[src/rtl/bit_index_emitter_pkg.sv]
// Shared constants for the bit index emitter.
//   - FSM state encodings (IDLE / SCAN / DONE)
//   - default word, index and count widths
package bit_index_emitter_pkg;

  localparam int DEF_WIDTH = 32;
  localparam int DEF_IDX_W = 5;
  localparam int DEF_CNT_W = 6;

  typedef enum logic [1:0] {
    S_IDLE = 2'd0,
    S_SCAN = 2'd1,
    S_DONE = 2'd2
  } state_e;

endpackage

[src/rtl/bit_index_emitter_pos.sv]
// bit_pos_finder: combinational priority encoder over a word.
//   vec_i        : word to search
//   idx_o        : position of the lowest set bit (highest when
//                  BIT_INDEX_EMITTER_MSB_FIRST_EN is defined); 0 for an all-zero word
//   single_bit_o : word has exactly one bit set
module bit_pos_finder
  import bit_index_emitter_pkg::*;
#(
  parameter int WIDTH = DEF_WIDTH,
  parameter int IDX_W = DEF_IDX_W
) (
  input  logic [WIDTH-1:0] vec_i,
  output logic [IDX_W-1:0] idx_o,
  output logic             single_bit_o
);

  // Later loop iterations overwrite earlier ones, so the scan direction
  // decides which set bit wins.
  always_comb begin
    idx_o = '0;
`ifdef BIT_INDEX_EMITTER_MSB_FIRST_EN
    for (int i = 0; i < WIDTH; i++) begin
      if (vec_i[i]) idx_o = IDX_W'(i);
    end
`else
    for (int i = WIDTH - 1; i >= 0; i--) begin
      if (vec_i[i]) idx_o = IDX_W'(i);
    end
`endif
  end

  // Clearing the lowest set bit leaves zero only when one bit was set.
  assign single_bit_o = (vec_i != '0) && ((vec_i & (vec_i - WIDTH'(1))) == '0);

endmodule

[src/rtl/bit_index_emitter.sv]
// bit_index_emitter: expands a word into the positions of its set bits,
// one index per valid/ready handshake, then pulses done.
// Optional macro BIT_INDEX_EMITTER_MSB_FIRST_EN emits highest position first.
// Ports:
//   clk, reset   : clock, synchronous active-high reset
//   start, din   : launch a job with din (accepted only when idle)
//   busy         : job in progress (SCAN or DONE)
//   out_valid/out_ready/out_idx/out_last : index stream handshake
//   done         : one-cycle pulse ending each job
//   count        : indices transferred in the current or last job
module bit_index_emitter
  import bit_index_emitter_pkg::*;
#(
  parameter int WIDTH = DEF_WIDTH,
  parameter int IDX_W = DEF_IDX_W,
  parameter int CNT_W = DEF_CNT_W
) (
  input  logic             clk,
  input  logic             reset,
  input  logic             start,
  input  logic [WIDTH-1:0] din,
  output logic             busy,
  output logic             out_valid,
  input  logic             out_ready,
  output logic [IDX_W-1:0] out_idx,
  output logic             out_last,
  output logic             done,
  output logic [CNT_W-1:0] count
);

  state_e           state_q, state_d;
  logic [WIDTH-1:0] shadow_q, shadow_d;
  logic [CNT_W-1:0] count_q, count_d;

  logic [IDX_W-1:0] pos;
  logic             single;
  logic             xfer;

  bit_pos_finder #(
    .WIDTH (WIDTH),
    .IDX_W (IDX_W)
  ) u_pos (
    .vec_i        (shadow_q),
    .idx_o        (pos),
    .single_bit_o (single)
  );

  assign xfer = out_valid && out_ready;

  // State register
  always_ff @(posedge clk) begin
    if (reset) begin
      state_q  <= S_IDLE;
      shadow_q <= '0;
      count_q  <= '0;
    end else begin
      state_q  <= state_d;
      shadow_q <= shadow_d;
      count_q  <= count_d;
    end
  end

  // Next-state logic
  always_comb begin
    state_d  = state_q;
    shadow_d = shadow_q;
    count_d  = count_q;
    unique case (state_q)
      S_IDLE: begin
        if (start) begin
          shadow_d = din;
          count_d  = '0;
          state_d  = S_SCAN;
        end
      end
      S_SCAN: begin
        if (shadow_q == '0) begin
          state_d = S_DONE;
        end else if (xfer) begin
          // Clearing the bit just emitted works for either scan direction.
          shadow_d = shadow_q & ~(WIDTH'(1) << pos);
          count_d  = count_q + CNT_W'(1);
          if (single) state_d = S_DONE;
        end
      end
      S_DONE: begin
        state_d = S_IDLE;
      end
      default: begin
        state_d = S_IDLE;
      end
    endcase
  end

  // Output logic
  always_comb begin
    busy      = (state_q != S_IDLE);
    out_valid = (state_q == S_SCAN) && (shadow_q != '0);
    out_idx   = out_valid ? pos : '0;
    out_last  = out_valid && single;
    done      = (state_q == S_DONE);
    count     = count_q;
  end

endmodule

[config.mk]
export PLATFORM = ihp-sg13g2
export DESIGN_NAME = bit_index_emitter
export DESIGN_NICKNAME = d
export VERILOG_FILES = /design/src/rtl/bit_index_emitter_pkg.sv /design/src/rtl/bit_index_emitter_pos.sv /design/src/rtl/bit_index_emitter.sv
export SDC_FILE = /design/constraint.sdc
export NUM_CORES = 1
export LEC_CHECK = 0
export ABC_CLOCK_PERIOD_IN_PS = 1600
export BUFFER_PORTS_ARGS = -buffer_cell sg13g2_buf_2
export CAP_MARGIN = 20
export CORE_MARGIN = 30
export CORE_UTILIZATION = 35
export DETAILED_ROUTE_END_ITERATION = 6
export PLACE_DENSITY = 0.62
export SLEW_MARGIN = 10
export SYNTH_ARGS = -nofsm -noshare
export SYNTH_HDL_FRONTEND = slang
export SYNTH_HIERARCHICAL = 1
export SYNTH_SLANG_ARGS = --single-unit
[constraint.sdc]
create_clock -name clk -period 1.6 [get_ports clk]
set_input_delay 0.16 -clock clk [delete_from_list [all_inputs] [get_ports clk]]
set_output_delay 0.16 -clock clk [all_outputs]
set_load 0.02 [all_outputs]
==> run metrics, run 1 <==
first-pass GRT wire length 24900 um; largest net degree at the start of global routing 9; Max-Cap Viols 0; DR iter-0 viols roughly 280; clk sinks 40; Die ar. 34600 um^2; GR Overflow Total 0; skew final about 0.01 ns; GP Congestion 0.523; crit path DAT between 1.5 and 2 ns; FMAX ~0.55 GHz; number of synthesized register bits 40; post-route worst setup slack -0.213 ns; RSZ-0062 raised after global routing yes; most common cell after layout, fill and taps aside buf_1; vias 3999; WHS slightly below 0.08 ns; I/O pin count 51; Crit. End Element output pin; max-fanout violation count 0; final setup fails 27; initial antenna violation count 0; status finished, violations left; Slew Viols, Final 0; num rows 33; commonest non-fill, non-tap cells in the layout 92 x buf_1, 79 x buf_2, 54 x o21ai_1; slew margin rel. 90.8%; syn avg cell area about 13 um^2; Initial Utilization between 30% and 40%; Port Buffer Count 50; non-filler instance count after layout 640; Tapcells 0; CP max FO 2; clock latency on the worst-skew pair roughly 0.23 ns; Setup CP Type flop to output pin; synthesized area approximately 5600 um^2; drt first pass iters 4; DR WL/cell between 20 and 30 um; failing checks setup timing; VDD IR-drop max 0.00568 V; share of layout cells above drive strength 1 between 30% and 40%; CTS Root Cell buf_4; Yosys cell types 33; WL final ~18000 um; register area share after synthesis roughly a third; Syn Inst Count 413; number of global-route vias before repair roughly 3700; Post-DP HPWL 13300 um; CTS tree built; Die Width about 190 um; Post-Place Setup Slack -0.172 ns; Placed Cells just under 600; ANT cells 0; Worst-Margin Slew around 0.23 ns; Worst Hold Class primary input to flop; Residual DRC 0; CTS Buf Count 9; antenna viol nets, final 0; Util after Layout 51.8%; CTS HTree Levels 3; die height 186 um; final net count around 680; CTS Buffer Depth 2; Synth Flop Type dfrbpq_1; vias per cell approximately 6.2; Worst Setup Start Kind flop; Syn-to-layout area delta 46.3%; total track usage between 6 and 7%; Final period util 113%; LEAKAGE 0.516 uW; Clk pin slew, worst setup/hold paths around 0.050 ns; Tmin final between 1.5 and 2 ns; Power Dens Cells approximately 370 nW/um^2; Worst Path Required 1.44 ns; final hold vios 0; total core area 15700 um^2; Yosys Warn Count 4; hold_buf cts 0
==> through the flow <==
stage / area, um^2 / setup TNS [ns] / power (uW)
final: 8130 / -1.21 / 3030
after global routing: 8130 / -3.89 / 3150
after floorplan: 5840 / 0 / 1960
after detailed placement: 6970 / -2.60 / 2280
after global placement: 6970 / -0.647 / 2270
after CTS: 7420 / -0.868 / 2800
==> kinds of logic after synthesis <==
logic type | count (synthesis) | share of synthesized area [%]
compound gates | 147 | 25.6
buf+inv | 34 | 5.29
flops | 40 | 35.3
mux | 2 | 0.653
other cells | 1 | 0.131
simple gates | 189 | 33.1
==> sequential cells by signal, summed over array words and instances, names as in the netlist <==
signal	flops
state_q	2
count	6
shadow_q	32
==> path summary, 6_finish.rpt <==
path,cells past startpoint,slack (ns),endpoint,startpoint
max,9,-0.21,out_last,shadow_q[0]$_SDFFE_PP0P_
min,2,0.08,shadow_q[31]$_SDFFE_PP0P_,reset
max reg2reg,11,-0.08,state_q[1]$_SDFFE_PP0P_,shadow_q[0]$_SDFFE_PP0P_
min reg2reg,2,0.35,shadow_q[21]$_SDFFE_PP0P_,shadow_q[21]$_SDFFE_PP0P_
==> routing by layer <==
| metal | wire, um | GRT usage (%) |
|---|---|---|
| Metal5 | 77 | 0 |
| Metal4 | 1250 | 0.116 |
| Metal3 | 7090 | 9.92 |
| Metal2 | 9190 | 16.3 |
==> synthesized netlist by cell type (2+ instances only) <==
cell type / instances / area, um^2
a21oi_2: 10 / 145
or2_1: 10 / 90.7
nand4_1: 6 / 65.3
or3_1: 3 / 38.1
nand2b_1: 8 / 72.6
and4_1: 3 / 43.5
or4_1: 6 / 87.1
buf_1: 15 / 109
o21ai_1: 54 / 490
inv_1: 13 / 70.8
nand2_1: 44 / 319
mux2_1: 2 / 36.3
and3_1: 3 / 38.1
a21oi_1: 73 / 662
nor4_1: 3 / 32.7
nor2_1: 21 / 152
nand3_1: 27 / 245
nor3_1: 8 / 72.6
and2_1: 20 / 181
a22oi_1: 5 / 54.2
a221oi_1: 4 / 58.1
nand3b_1: 4 / 50.8
dfrbpq_1: 40 / 1960
nor2b_1: 9 / 81.6
nor4_2: 10 / 218
buf_8: 3 / 70.8
buf_4: 3 / 43.5
==> where the power goes <==
part	switching (uW)	internal, uW
Clock	230	206
Sequential	46.9	1450
Combinational	572	524
Total	849	2180
==> repair_timing <==
item	in CTS	in global routing
hold endpoints to repair	0	0
resized for setup	45	107
endpoints found under the setup margin	42	44
setup buffers	22	30
pin swaps	23	45
==> critical path: stages (launching register included) <==
cell and delay [ns]:
dfrbpq_1 0.18, or4_2 0.27, buf_8 0.09, nor4_2 0.18, nand4_1 0.18, a21oi_2 0.10
nor2_2 0.05, nor4_2 0.15, and2_1 0.13, buf_8 0.08
==> cell type report <==
type	instances	area, um^2
Timing Repair Buffer	200	2060
Inverter	13	72.6
Sequential cell	40	2000
Multi-Input combinational cell	338	3580
Fill cell	964	7560
Tie cell	40	290
Clock buffer	9	131
Note: power is estimated with default switching activity, not from simulation.
==> run 2, diff against run 1 <==
--- a/config.mk
+++ b/config.mk
@@ -9,9 +9,9 @@
 export BUFFER_PORTS_ARGS = -buffer_cell sg13g2_buf_2
 export CAP_MARGIN = 20
 export CORE_MARGIN = 30
-export CORE_UTILIZATION = 35
+export CORE_UTILIZATION = 53
 export DETAILED_ROUTE_END_ITERATION = 6
-export PLACE_DENSITY = 0.62
+export PLACE_DENSITY = 0.77
 export SLEW_MARGIN = 10
 export SYNTH_ARGS = -nofsm -noshare
 export SYNTH_HDL_FRONTEND = slang
==> run 2 against run 1 <==
Net effect: the run still ends with setup timing unresolved; sequential cell count stayed put; largest power group unchanged; setup slack better by 0.022 ns; clock skew is 0.0024 ns lower; die area down 24%; sequential power about the same; global-route usage rose by 1.2 points; clock-buffer cell count unchanged; first-iteration DRC count is 46% higher; via count is 3.1% lower; critical path depth unchanged; fmax increased by 1.2%.
==> run metrics, run 2 (synthesis results as in run 1) <==
CTS tree built; failing checks setup timing; Power Dens Cells 379 nW/um^2 (+1.6%); Worst Setup Start Kind flop; Max-Cap Viols 0 (unchanged); Worst Path Required 1.44 ns (about the same); skew final 0.00750 ns (-0.00235 ns); worst reg-to-reg path cell count 12 (+1); Die Width 162 um (-13%); Residual DRC 0 (unchanged); share of layout cells above drive strength 1 29.9% (-5.8 points); CTS Buffer Depth 2 (unchanged); antenna viol nets, final 0 (unchanged); final setup fails 30 (+11%); Setup CP Type flop to output pin; LEAKAGE 0.222 uW (-57%); status finished, violations left; VDD IR-drop max 0.00427 V (-25%); GR Overflow Total 0 (unchanged); I/O pin count 51 (unchanged); Worst-Margin Slew 0.260 ns (+0.0288 ns); crit path DAT 1.63 ns (-0.02 ns); Final period util 112% (-1.4 points); ANT cells 0 (unchanged); CP startpoint shadow_q[2]$_SDFFE_PP0P_; Clk pin slew, worst setup/hold paths 0.04 ns (about the same); post-route worst setup slack -0.191 ns (+0.0220 ns); CTS HTree Levels 3 (unchanged); Biggest register shadow_q; max FFs per register 32 (unchanged); Worst Hold Class primary input to flop; GP Congestion 0.536 (+2.6%); Slew Viols, Final 0 (unchanged); most common cell after layout, fill and taps aside buf_1; CTS Root Cell buf_4; Initial Utilization 53.5% (+18 points); initial antenna violation count 0 (unchanged); vias 3876 (-3.1%); drt first pass iters 4 (unchanged); final hold vios 0 (unchanged); Post-Place Setup Slack -0.108 ns (+0.0640 ns); total track usage 7.63% (+1.2 points); DR WL/cell 26.2 um (-4.9%); Crit. End Element output pin; Port Buffer Count 50 (unchanged); reg2reg setup slack -0.08 ns (about the same); r2r endpoint shadow_q[10]$_SDFFE_PP0P_; total core area 10400 um^2 (-34%); Die ar. 26400 um^2 (-24%); DR iter-0 viols 414 (+46%); Syn-to-layout area delta 34.1%; FMAX 0.558 GHz (+1.2%); CTS Buf Count 9 (unchanged); largest net degree at the start of global routing 9 (unchanged); final net count 644 (-5.0%); worst r2r src shadow_q[29]$_SDFFE_PP0P_; clk sinks 40 (unchanged); slew margin rel. 89.6% (-1.1 points); critical path endpoint out_last; WL final 15900 um (-10%); CP max FO 2 (unchanged); RSZ-0062 raised after global routing yes; number of global-route vias before repair 3524 (-5.3%); Tapcells 0 (unchanged); Final Instance Area 7450 um^2 (-8.3%); clock latency on the worst-skew pair 0.23 ns (about the same); vias per cell 6.40 (+2.4%); Tmin final 1.79 ns (-0.0220 ns); cell area after placement 6720 um^2 (-3.7%); commonest non-fill, non-tap cells in the layout 86 x buf_1, 72 x buf_2, 54 x o21ai_1, 54 x a21oi_1, 40 x tiehi; first-pass GRT wire length 22900 um (-7.8%); Post-DP HPWL 12300 um (-7.6%); num rows 27 (-18%); die height 162 um (-13%); max-fanout violation count 0 (unchanged)
==> run 2: cell types whose count changed in the layout (fill, tap and decap cells not counted), sizes merged <==
cell	before	now
buf	209	175
==> run 2: cell type report <==
| type | count | area (um^2) |
|---|---|---|
| tie | 40 | 290 |
| timing repair buffer | 166 | 1450 |
| clock buffer | 9 | 131 |
| fill | 529 | 2930 |
| sequential | 40 | 1980 |
| inverter | 13 | 72.6 |
| multi-input combinational | 338 | 3530 |
==> run 2: through the flow <==
step	setup TNS (ns)	util, %	cells	power [uW]	hold slack [ns]
finish	-1.54	71.8	606	2820	0.144
floorplan	0	-	452	1960	0.301
detailed placement	-0.865	64.7	566	2220	0.339
global placement	-0.415	64.7	566	2200	0.327
CTS	-1.58	67.5	583	2690	0.136
global route	-4.59	71.8	606	2930	0.123
==> run 2: worst max-delay path, stage by stage (launching register included) <==
cell	delay, ns
dfrbpq_1	0.19
or4_2	0.27
buf_2	0.10
nor4_2	0.18
nand4_1	0.13
a21oi_1	0.10
nor2_1	0.06
nor4_2	0.15
and2_1	0.13
buf_8	0.08
==> run 2: report_power, final <==
| group | internal, uW | total (uW) | switching, uW |
|---|---|---|---|
| Combinational | 375 | 896 | 520 |
| Clock | 206 | 434 | 228 |
| Sequential | 1440 | 1490 | 47.4 |
==> run 2: worst min path at each step <==
stage	start	endpoint	slack [ns]	depth (start not counted)
after global routing	din[8]	shadow_q[8]$_SDFFE_PP0P_	0.12	3
after CTS	din[13]	shadow_q[13]$_SDFFE_PP0P_	0.14	3
after detailed placement	count[4]$_SDFFE_PP0P_	count[4]$_SDFFE_PP0P_	0.34	2
after global placement	count[4]$_SDFFE_PP0P_	count[4]$_SDFFE_PP0P_	0.33	2
final	din[13]	shadow_q[13]$_SDFFE_PP0P_	0.14	3
after floorplan	din[31]	shadow_q[31]$_SDFFE_PP0P_	0.30	2
==> run 2: routing by layer <==
layer / wire length (um) / GRT usage (%) / up-vias
Metal4: 1310 / 0 / 0
Metal2: 8190 / 20.4 / 1750
Metal5: 0 / 0 / -
Metal3: 6360 / 11.1 / 249
Metal1: - / - / 1877
==> run 2: timing repair <==
item | 4_1_cts | 5_1_grt
pin swaps | 14 | 37
gates resized for setup | 23 | 70
endpoints found under the setup margin | 34 | 45
hold buffers | 0 | 0
setup buffers | 8 | 26
